==> config.mk <==
export PLATFORM = ihp-sg13g2
export DESIGN_NAME = song_sequencer
export DESIGN_NICKNAME = d
export VERILOG_FILES = /design/src/rtl/song_sequencer.sv
export SDC_FILE = /design/constraint.sdc
export NUM_CORES = 1
export LEC_CHECK = 0
export ABC_CLOCK_PERIOD_IN_PS = 3200
export BUFFER_PORTS_ARGS = -buffer_cell sg13g2_buf_2
export CAP_MARGIN = 30
export CORE_UTILIZATION = 41
export CTS_CLUSTER_DIAMETER = 150
export DETAILED_ROUTE_END_ITERATION = 7
export SYNTH_ARGS = -nofsm -noshare
export SYNTH_HDL_FRONTEND = slang
export SYNTH_SLANG_ARGS = --single-unit
==> constraint.sdc <==
create_clock -name clk -period 3.2 [get_ports clk]
set_input_delay 0.32 -clock clk [delete_from_list [all_inputs] [get_ports clk]]
set_output_delay 0.32 -clock clk [all_outputs]
set_load 0.01 [all_outputs]
==> src/rtl/song_sequencer.sv <==
// Song playback sequencer: walks note entries in song RAM and holds each note for its duration.
// Optional looping on end marker is enabled with `define SONG_LOOP_EN (adds input loop_en).
module song_sequencer #(
    parameter int          ADDR_W      = 14,
    parameter int          DATA_W      = 32,
    parameter int unsigned TICK_CYCLES = 12_500_000,
    parameter int unsigned GAP_CYCLES  = 1_000_000,
    parameter int unsigned MAX_NOTES   = 1024
) (
    input  logic              clk,
    input  logic              rst_n,
    input  logic              start,
    input  logic              stop,
    input  logic              pause,
`ifdef SONG_LOOP_EN
    input  logic              loop_en,
`endif
    input  logic [ADDR_W-1:0] song_base,
    output logic [ADDR_W-1:0] mem_addr,
    input  logic [DATA_W-1:0] mem_rdata,
    output logic [3:0]        note_code,
    output logic [1:0]        octave,
    output logic              note_valid,
    output logic              busy,
    output logic              done,
    output logic [ADDR_W-1:0] note_index
);

    typedef enum logic [2:0] {
        S_IDLE,
        S_FETCH,
        S_WAIT,
        S_DECODE,
        S_PLAY,
        S_GAP,
        S_DONE
    } state_t;

    // A zero-length gap still spends one cycle in GAP.
    localparam logic [31:0] GAP_LOAD =
        (GAP_CYCLES == 0) ? 32'd0 : 32'(GAP_CYCLES - 1);

    state_t            state, state_next;
    logic [ADDR_W-1:0] base_q, base_next;
    logic [ADDR_W-1:0] addr_next, index_next;
    logic [3:0]        code_next;
    logic [1:0]        octave_next;
    logic              valid_next, done_next;
    logic [31:0]       cnt, cnt_next;

    logic [3:0]        ent_note;
    logic [1:0]        ent_oct;
    logic [3:0]        ent_dur;
    logic              ent_end;
    logic [31:0]       play_load;
    logic              last_note;
    logic              do_loop;
    logic              rdata_unused;

    assign ent_note  = mem_rdata[3:0];
    assign ent_oct   = mem_rdata[5:4];
    assign ent_dur   = mem_rdata[9:6];
    assign ent_end   = (ent_note == 4'hF) || (ent_dur == 4'h0);
    assign play_load = 32'(ent_dur) * TICK_CYCLES - 32'd1;
    assign last_note = (32'(note_index) + 32'd1) == MAX_NOTES;
    assign rdata_unused = ^mem_rdata[DATA_W-1:10];

`ifdef SONG_LOOP_EN
    assign do_loop = loop_en;
`else
    assign do_loop = 1'b0;
`endif

    assign busy = (state != S_IDLE) && (state != S_DONE);

    // State and output registers; everything returns to silent idle on reset.
    always_ff @(posedge clk or negedge rst_n) begin
        if (!rst_n) begin
            state      <= S_IDLE;
            base_q     <= '0;
            mem_addr   <= '0;
            note_index <= '0;
            note_code  <= '0;
            octave     <= '0;
            note_valid <= 1'b0;
            done       <= 1'b0;
            cnt        <= '0;
        end else begin
            state      <= state_next;
            base_q     <= base_next;
            mem_addr   <= addr_next;
            note_index <= index_next;
            note_code  <= code_next;
            octave     <= octave_next;
            note_valid <= valid_next;
            done       <= done_next;
            cnt        <= cnt_next;
        end
    end

    // Next-state and next-output logic; stop overrides everything at the end.
    always_comb begin
        state_next  = state;
        base_next   = base_q;
        addr_next   = mem_addr;
        index_next  = note_index;
        code_next   = note_code;
        octave_next = octave;
        valid_next  = note_valid;
        done_next   = 1'b0;
        cnt_next    = cnt;

        unique case (state)
            S_IDLE, S_DONE: begin
                if (start) begin
                    base_next  = song_base;
                    addr_next  = song_base;
                    index_next = '0;
                    state_next = S_FETCH;
                end
            end
            S_FETCH: begin
                if (!pause) state_next = S_WAIT;
            end
            S_WAIT: begin
                if (!pause) state_next = S_DECODE;
            end
            S_DECODE: begin
                if (!pause) begin
                    if (ent_end && do_loop) begin
                        addr_next  = base_q;
                        index_next = '0;
                        state_next = S_FETCH;
                    end else if (ent_end) begin
                        code_next   = '0;
                        octave_next = '0;
                        valid_next  = 1'b0;
                        done_next   = 1'b1;
                        state_next  = S_DONE;
                    end else begin
                        code_next   = ent_note;
                        octave_next = ent_oct;
                        valid_next  = (ent_note >= 4'd1) && (ent_note <= 4'd7);
                        cnt_next    = play_load;
                        state_next  = S_PLAY;
                    end
                end
            end
            S_PLAY: begin
                if (!pause) begin
                    if (cnt == 32'd0) begin
                        code_next  = '0;
                        valid_next = 1'b0;
                        cnt_next   = GAP_LOAD;
                        state_next = S_GAP;
                    end else begin
                        cnt_next = cnt - 32'd1;
                    end
                end
            end
            S_GAP: begin
                if (!pause) begin
                    if (cnt != 32'd0) begin
                        cnt_next = cnt - 32'd1;
                    end else if (last_note) begin
                        code_next   = '0;
                        octave_next = '0;
                        valid_next  = 1'b0;
                        done_next   = 1'b1;
                        state_next  = S_DONE;
                    end else begin
                        addr_next  = mem_addr + 1'b1;
                        index_next = note_index + 1'b1;
                        state_next = S_FETCH;
                    end
                end
            end
            default: state_next = S_IDLE;
        endcase

        if (stop) begin
            state_next  = S_IDLE;
            addr_next   = '0;
            index_next  = '0;
            code_next   = '0;
            octave_next = '0;
            valid_next  = 1'b0;
            done_next   = 1'b0;
            cnt_next    = '0;
        end
    end

endmodule

==> impl_results.md, run 1 <==
* CP endpoint kind: flip-flop
* Max cap viols at 0
* IO Pins at 88
* Metal4 wire length at 1140 microns
* RSZ-0062 raised after global routing: no
* Post-layout min period at 2.19 ns
* WS Path Type: flip-flop to flip-flop
* Synth Warn # at 1
* Clock root buffer: buf_8
* Fill count at 1301
* Routed wl Metal3 at 8800 microns
* Area grow syn2layout at 14.7%
* Setup Fix Bufs, Post-CTS at 0
* Worst Path Arrival at 2.36 ns
* Clk_skew at 0.00498 ns
* Achievable frequency at 457 MHz
* Failing checks: fanout limit
* #FFs+latches synth at 71
* Resized cells post-CTS at 0
* Final period utilization at 68.4%
* Routability Congestion at 0.534
* TritonCTS clock tree: built
* Largest net degree at the start of global routing at 17
* Clock Sinks at 71
* Hold WS at 0.193 ns
* Vias in the first global route at 4887
* Max Root-Sink Buffers at 2
* Number of DRC markers in iteration 0 at 343
* Setup tns final at 0 ns
* Die area at 32900 sq um
* Register area share after synthesis at 39.6%
* Final setup viols at 0
* Die width at 181 microns
* Num rows at 38
* Peak supply drop at 0.00355 V
* Fraction of layout cells with a size suffix above 1 at 13.0%
* Initial antenna violation count at 0
* Max-fanout violation count at 1
* Max Used Layer: Metal5
* Final core utilization at 48.1%
* Syn nets at 682
* Initial Utilization at 42.0%
* Core box area at 21000 sq um
* Slew headroom at 85.1%
* Pre-antenna DRT Iters at 4
* HP Class: primary input to flip-flop
* Power Density at 313 nW/um^2
* Required @ worst endpoint at 3.37 ns
* Total track usage at 8.18%
* CP Max Fanout at 8
* Commonest non-fill, non-tap cell in the layout: o21ai_1
* Via density at 6.98
* Worst slew pin tran at 0.373 ns
* Mapped Cells at 631
* # diodes at 0
* First-pass GRT wire length at 31600 microns
* Run status: complete, but fails checks
* Final hold vios at 0
* Clock transition at path regs at 0.03 ns
* Metal2 wire length at 9790 microns
* Mapped Area at 8790 sq um
* Nets at 772
* Via count at 5080
* Die Span Y at 181 microns
* DRC at 0
* # Taps at 0
* Port-buffer cells at 65
* Syn avg cell area at 13.9 sq um
* Pins Over Slew Limit at 0
* Clock Latency Late Sink at 0.30 ns
* Cell leakage power at 723 nW
* Most frequent cells in the layout: o21ai_1 (127), dfrbpq_1 (71), buf_2 (65)
* TritonCTS Buffers at 17
* WL/cell at 27.2 microns
* Synth unique cells at 37
* CTS Hold Bufs at 0
* Post-route ant nets at 0
* Routed WL at 19800 microns
* CTS H-tree depth at 4
* Gr ovfl total at 0
* Startpoint Class: flip-flop
* DP HPWL at 15000 microns
-- cell usage after synthesis --
cell type	n	share of area [%]
a21o_1	21	3.0
a21o_2	1	0.17
a21oi_1	41	4.2
a21oi_2	1	0.17
a221oi_1	7	1.2
a22oi_1	17	2.1
and2_1	16	1.7
and3_1	3	0.43
and3_2	3	0.43
and4_1	7	1.2
buf_1	34	2.8
buf_16	1	0.52
buf_2	9	0.93
buf_4	5	0.83
buf_8	3	0.80
dfrbpq_1	71	40
inv_1	28	1.7
mux2_1	4	0.83
nand2_1	35	2.9
nand2_2	2	0.25
nand2b_1	16	1.7
nand3_1	27	2.8
nand3b_1	5	0.72
nand4_1	8	0.99
nor2_1	52	4.3
nor2_2	1	0.12
nor2b_1	9	0.93
nor3_1	38	3.9
nor3_2	1	0.19
nor4_1	13	1.6
nor4_2	4	0.99
o21ai_1	127	13
or2_1	6	0.62
or3_1	2	0.29
or4_1	8	1.3
xnor2_1	2	0.33
xor2_1	3	0.50
-- cell families (layout without fill, tap and decap cells) --
kind of cell / after synthesis / in the layout / synth area share, %
AOI/OAI and AO/OA: 215 / 215 / 23.9
xor gates and xnor gates: 5 / 5 / 0.825
buffers and inverters: 80 / 177 / 7.61
DFF: 71 / 71 / 39.6
muxes: 4 / 4 / 0.825
and+or+nand+nor: 256 / 256 / 27.2
-- state kept, by name (all words and copies together), names as in the netlist --
register,cells
note_valid,1
cnt,32
mem_addr,14
done,1
state,3
octave,2
note_code,4
note_index,14
-- path summary, 6_finish.rpt --
check                        startpoint             to  slack, ns  cells past startpoint
max in group asynchronous         rst_n        cnt[28]       2.20                      4
min                        mem_rdata[5]      octave[1]       0.19                      3
max reg2reg                     cnt[10]    mem_addr[3]       1.01                      9
min reg2reg                     cnt[31]        cnt[31]       0.28                      1
max                             cnt[10]    mem_addr[3]       1.01                      9
min in group asynchronous         rst_n  note_index[7]       0.28                      1
-- where the power goes --
part           internal, W  switching, W
Combinational     0.000218      0.000356
Sequential         0.00140      0.000111
Clock             0.000755      0.000322
Total              0.00237      0.000789
-- per-layer routing --
layer	vias up	track usage [%]
Metal3	232	12.6
Metal5	-	0
Metal2	2338	21.0
Metal1	2503	-
Metal4	7	0.0547
-- per-stage QoR --
stage | cell area (sq um) | power [W] | worst slack, ns | cells
2_1_floorplan | 8790 | 0.00188 | 1.71 | 631
3_3_place_gp | 9290 | 0.00207 | 1.09 | 702
3_5_place_dp | 9290 | 0.00208 | 1.07 | 702
4_1_cts | 10100 | 0.00317 | 1.04 | 728
5_1_grt | 10100 | 0.00329 | 0.879 | 728
6_report | 10100 | 0.00316 | 1.01 | 728
-- final cells by class --
type                    count  area (sq um)  share of cell area [%]
clock inverters             9          49.0                   0.486
inverters                  28           152                    1.51
clock buffers              17           749                    7.43
multi-input cells         480          4650                    46.1
repair buffers            123          1010                    10.0
flip-flops and latches     71          3480                    34.5
-- worst max-delay path, stage by stage, from the launching register on --
cell and delay (ns):
dfrbpq_1 0.21, nor4_2 0.29, nand4_1 0.29, nor3_2 0.19, buf_1 0.20, a21oi_1 0.28, buf_1 0.21, buf_1 0.18
o21ai_1 0.12, nand3_1 0.09
Note: power is estimated with default switching activity, not from simulation.
==> run 2, diff against run 1 <==
--- a/config.mk
+++ b/config.mk
@@ -5,7 +5,7 @@
 export SDC_FILE = /design/constraint.sdc
 export NUM_CORES = 1
 export LEC_CHECK = 0
-export ABC_CLOCK_PERIOD_IN_PS = 3200
+export ABC_CLOCK_PERIOD_IN_PS = 1900
 export BUFFER_PORTS_ARGS = -buffer_cell sg13g2_buf_2
 export CAP_MARGIN = 30
 export CORE_UTILIZATION = 41
==> constraint.sdc (replaced) <==
create_clock -name clk -period 1.9 [get_ports clk]
set_input_delay 0.19 -clock clk [delete_from_list [all_inputs] [get_ports clk]]
set_output_delay 0.19 -clock clk [all_outputs]
set_load 0.01 [all_outputs]
==> impl_results.md, run 2 (synthesis gave the netlist of run 1 again) <==
* Run status: complete, but fails checks (unchanged)
* Failing checks: fanout limit (unchanged)
* Worst Path Arrival at 1.92 ns (was 2.36 ns)
* Die area at 32900 sq um (unchanged)
* Die width at 181 microns (unchanged)
* Reg with most FFs: cnt (unchanged)
* Via density at 6.88 (was 6.98)
* TritonCTS clock tree: built (unchanged)
* Peak supply drop at 0.0102 V (was 0.00355 V)
* Final period utilization at 93.1% (was 68.4%)
* Worst slew pin tran at 0.340 ns (was 0.373 ns)
* TritonCTS Buffers at 17 (unchanged)
* Pre-antenna DRT Iters at 5 (was 4)
* Most frequent cells in the layout: o21ai_1 (127), buf_1 (79), dfrbpq_1 (71) (was o21ai_1 (127), dfrbpq_1 (71), buf_2 (65))
* Initial Utilization at 42.0% (unchanged)
* Required @ worst endpoint at 2.05 ns (was 3.37 ns)
* Largest net degree at the start of global routing at 17 (unchanged)
* Max reg flops at 32 (unchanged)
* Fill count at 1235 (was 1301)
* WS Path Type: flip-flop to flip-flop (unchanged)
* CP Cell Sequence: nor4_1 > nand3_1 > buf_2 > nor3_2 > buf_1 > a21oi_2 > buf_1 > o21ai_1 > nand3_1 (was nor4_2 > nand4_1 > nor3_2 > buf_1 > a21oi_1 > buf_1 > buf_1 > o21ai_1 > nand3_1)
* Fraction of layout cells with a size suffix above 1 at 14.5% (was 13.0%)
* Slowest stage cell, crit path: nor4_1 (was nor4_2)
* Routed WL at 20700 microns (was 19800 microns)
* Via count at 5207 (was 5080)
* Pins Over Slew Limit at 0 (unchanged)
* Startpoint Class: flip-flop (unchanged)
* Power Density at 518 nW/um^2 (was 313 nW/um^2)
* Hold WS at 0.0484 ns (was 0.193 ns)
* Max-fanout violation count at 1 (unchanged)
* Number of DRC markers in iteration 0 at 339 (was 343)
* Post-route ant nets at 0 (unchanged)
* HP Class: primary input to flip-flop (unchanged)
* Vias in the first global route at 5026 (was 4887)
* Post-layout min period at 1.77 ns (was 2.19 ns)
* Clock transition at path regs at 0.03 ns (about the same)
* Clock Sinks at 71 (unchanged)
* Slew headroom at 86.4% (was 85.1%)
* Largest registers: cnt x32, mem_addr x14, note_index x14 (unchanged)
* Routability Congestion at 0.537 (was 0.534)
* Cell family with most CP delay: simple AND/OR/NAND/NOR gates (unchanged)
* CP Max Fanout at 7 (was 8)
* Max Root-Sink Buffers at 2 (unchanged)
* Cell leakage power at 716 nW (was 723 nW)
* First-pass GRT wire length at 32000 microns (was 31600 microns)
* CP endpoint kind: flip-flop (unchanged)
* Num rows at 38 (unchanged)
* Achievable frequency at 565 MHz (was 457 MHz)
* Max cap viols at 0 (unchanged)
* Area grow syn2layout at 18.4% (was 14.7%)
* # diodes at 0 (unchanged)
* Initial antenna violation count at 0 (unchanged)
* CTS H-tree depth at 4 (unchanged)
* Port-buffer cells at 65 (unchanged)
* # Taps at 0 (unchanged)
* DP HPWL at 15600 microns (was 15000 microns)
* Clock Latency Late Sink at 0.31 ns (was 0.30 ns)
* Clock root buffer: buf_8 (unchanged)
* Die Span Y at 181 microns (unchanged)
* DRC at 0 (unchanged)
* Core box area at 21000 sq um (unchanged)
* Commonest non-fill, non-tap cell in the layout: o21ai_1 (unchanged)
* IO Pins at 88 (unchanged)
* Gr ovfl total at 0 (unchanged)
* Final hold vios at 0 (unchanged)
* Total track usage at 8.30% (was 8.18%)
* WL/cell at 27.4 microns (was 27.2 microns)
* Slowest cell delay on critical path at 0.31 ns (was 0.29 ns)
* Final setup viols at 0 (unchanged)
* Clk_skew at 0.0260 ns (was 0.00498 ns)
* CTS Hold Bufs at 0 (unchanged)
* CP bufs+invs at 3 (unchanged)
* RSZ-0062 raised after global routing: no (unchanged)
* Nets at 801 (was 772)
* Setup tns final at 0 ns (unchanged)
-- run 2: changes by cell type in the layout (fill, tap and decap cells not counted), sizes merged --
cell,before,now
buf,140,169
-- run 2: routing by layer --
layer | GRT usage, % | wire length, microns | vias up
Metal5 | 0 | 14 | -
Metal4 | 0.0547 | 1010 | 4
Metal3 | 12.5 | 9010 | 210
Metal2 | 21.7 | 10700 | 2432
Metal1 | - | - | 2561
-- run 2: final timing paths --
path | start | endpoint | slack [ns] | depth (start not counted)
worst max-delay path | cnt[22] | cnt[27] | 0.13 | 9
worst min-delay path | mem_rdata[4] | octave[0] | 0.05 | 3
worst max register to register | cnt[22] | cnt[27] | 0.13 | 9
worst min register to register | octave[1] | octave[1] | 0.30 | 2
max in group asynchronous | rst_n | done | 1.24 | 3
min in group asynchronous | rst_n | note_index[4] | 0.10 | 1
-- run 2: layout make-up --
type | count | area (sq um) | area share (%)
timing repair buffer | 152 | 1280 | 12.3
inverter | 28 | 152 | 1.46
clock buffer | 17 | 749 | 7.20
multi-input combinational | 480 | 4700 | 45.1
clock inverter | 9 | 49.0 | 0.470
sequential | 71 | 3480 | 33.4
-- run 2: what timing repair did --
action | CTS | global route
setup endpoints to repair | 0 | 60
gates resized for setup | 0 | 7
setup buffers | 0 | 10
-- run 2: through the flow --
step	total power (W)	std cells	setup slack (ns)	util [%]	area (sq um)
3_5_place_dp	0.00355	721	0.0876	45.3	9490
4_1_cts	0.00539	747	0.0652	49.1	10300
5_1_grt	0.00561	757	0.00220	49.7	10400
3_3_place_gp	0.00351	721	0.151	45.3	9490
6_report	0.00539	757	0.132	49.7	10400
2_1_floorplan	0.00317	631	0.413	-	8790
-- run 2: worst min-delay path, stage by stage --
cell,delay [ns]
buf_2,0.06
nand3_1,0.03
nand2_1,0.04
-- run 2: power by group --
part | internal, W | switching (W)
combinational | 0.000404 | 0.000612
sequential | 0.00235 | 0.000201
clock | 0.00127 | 0.000551
total | 0.00403 | 0.00136
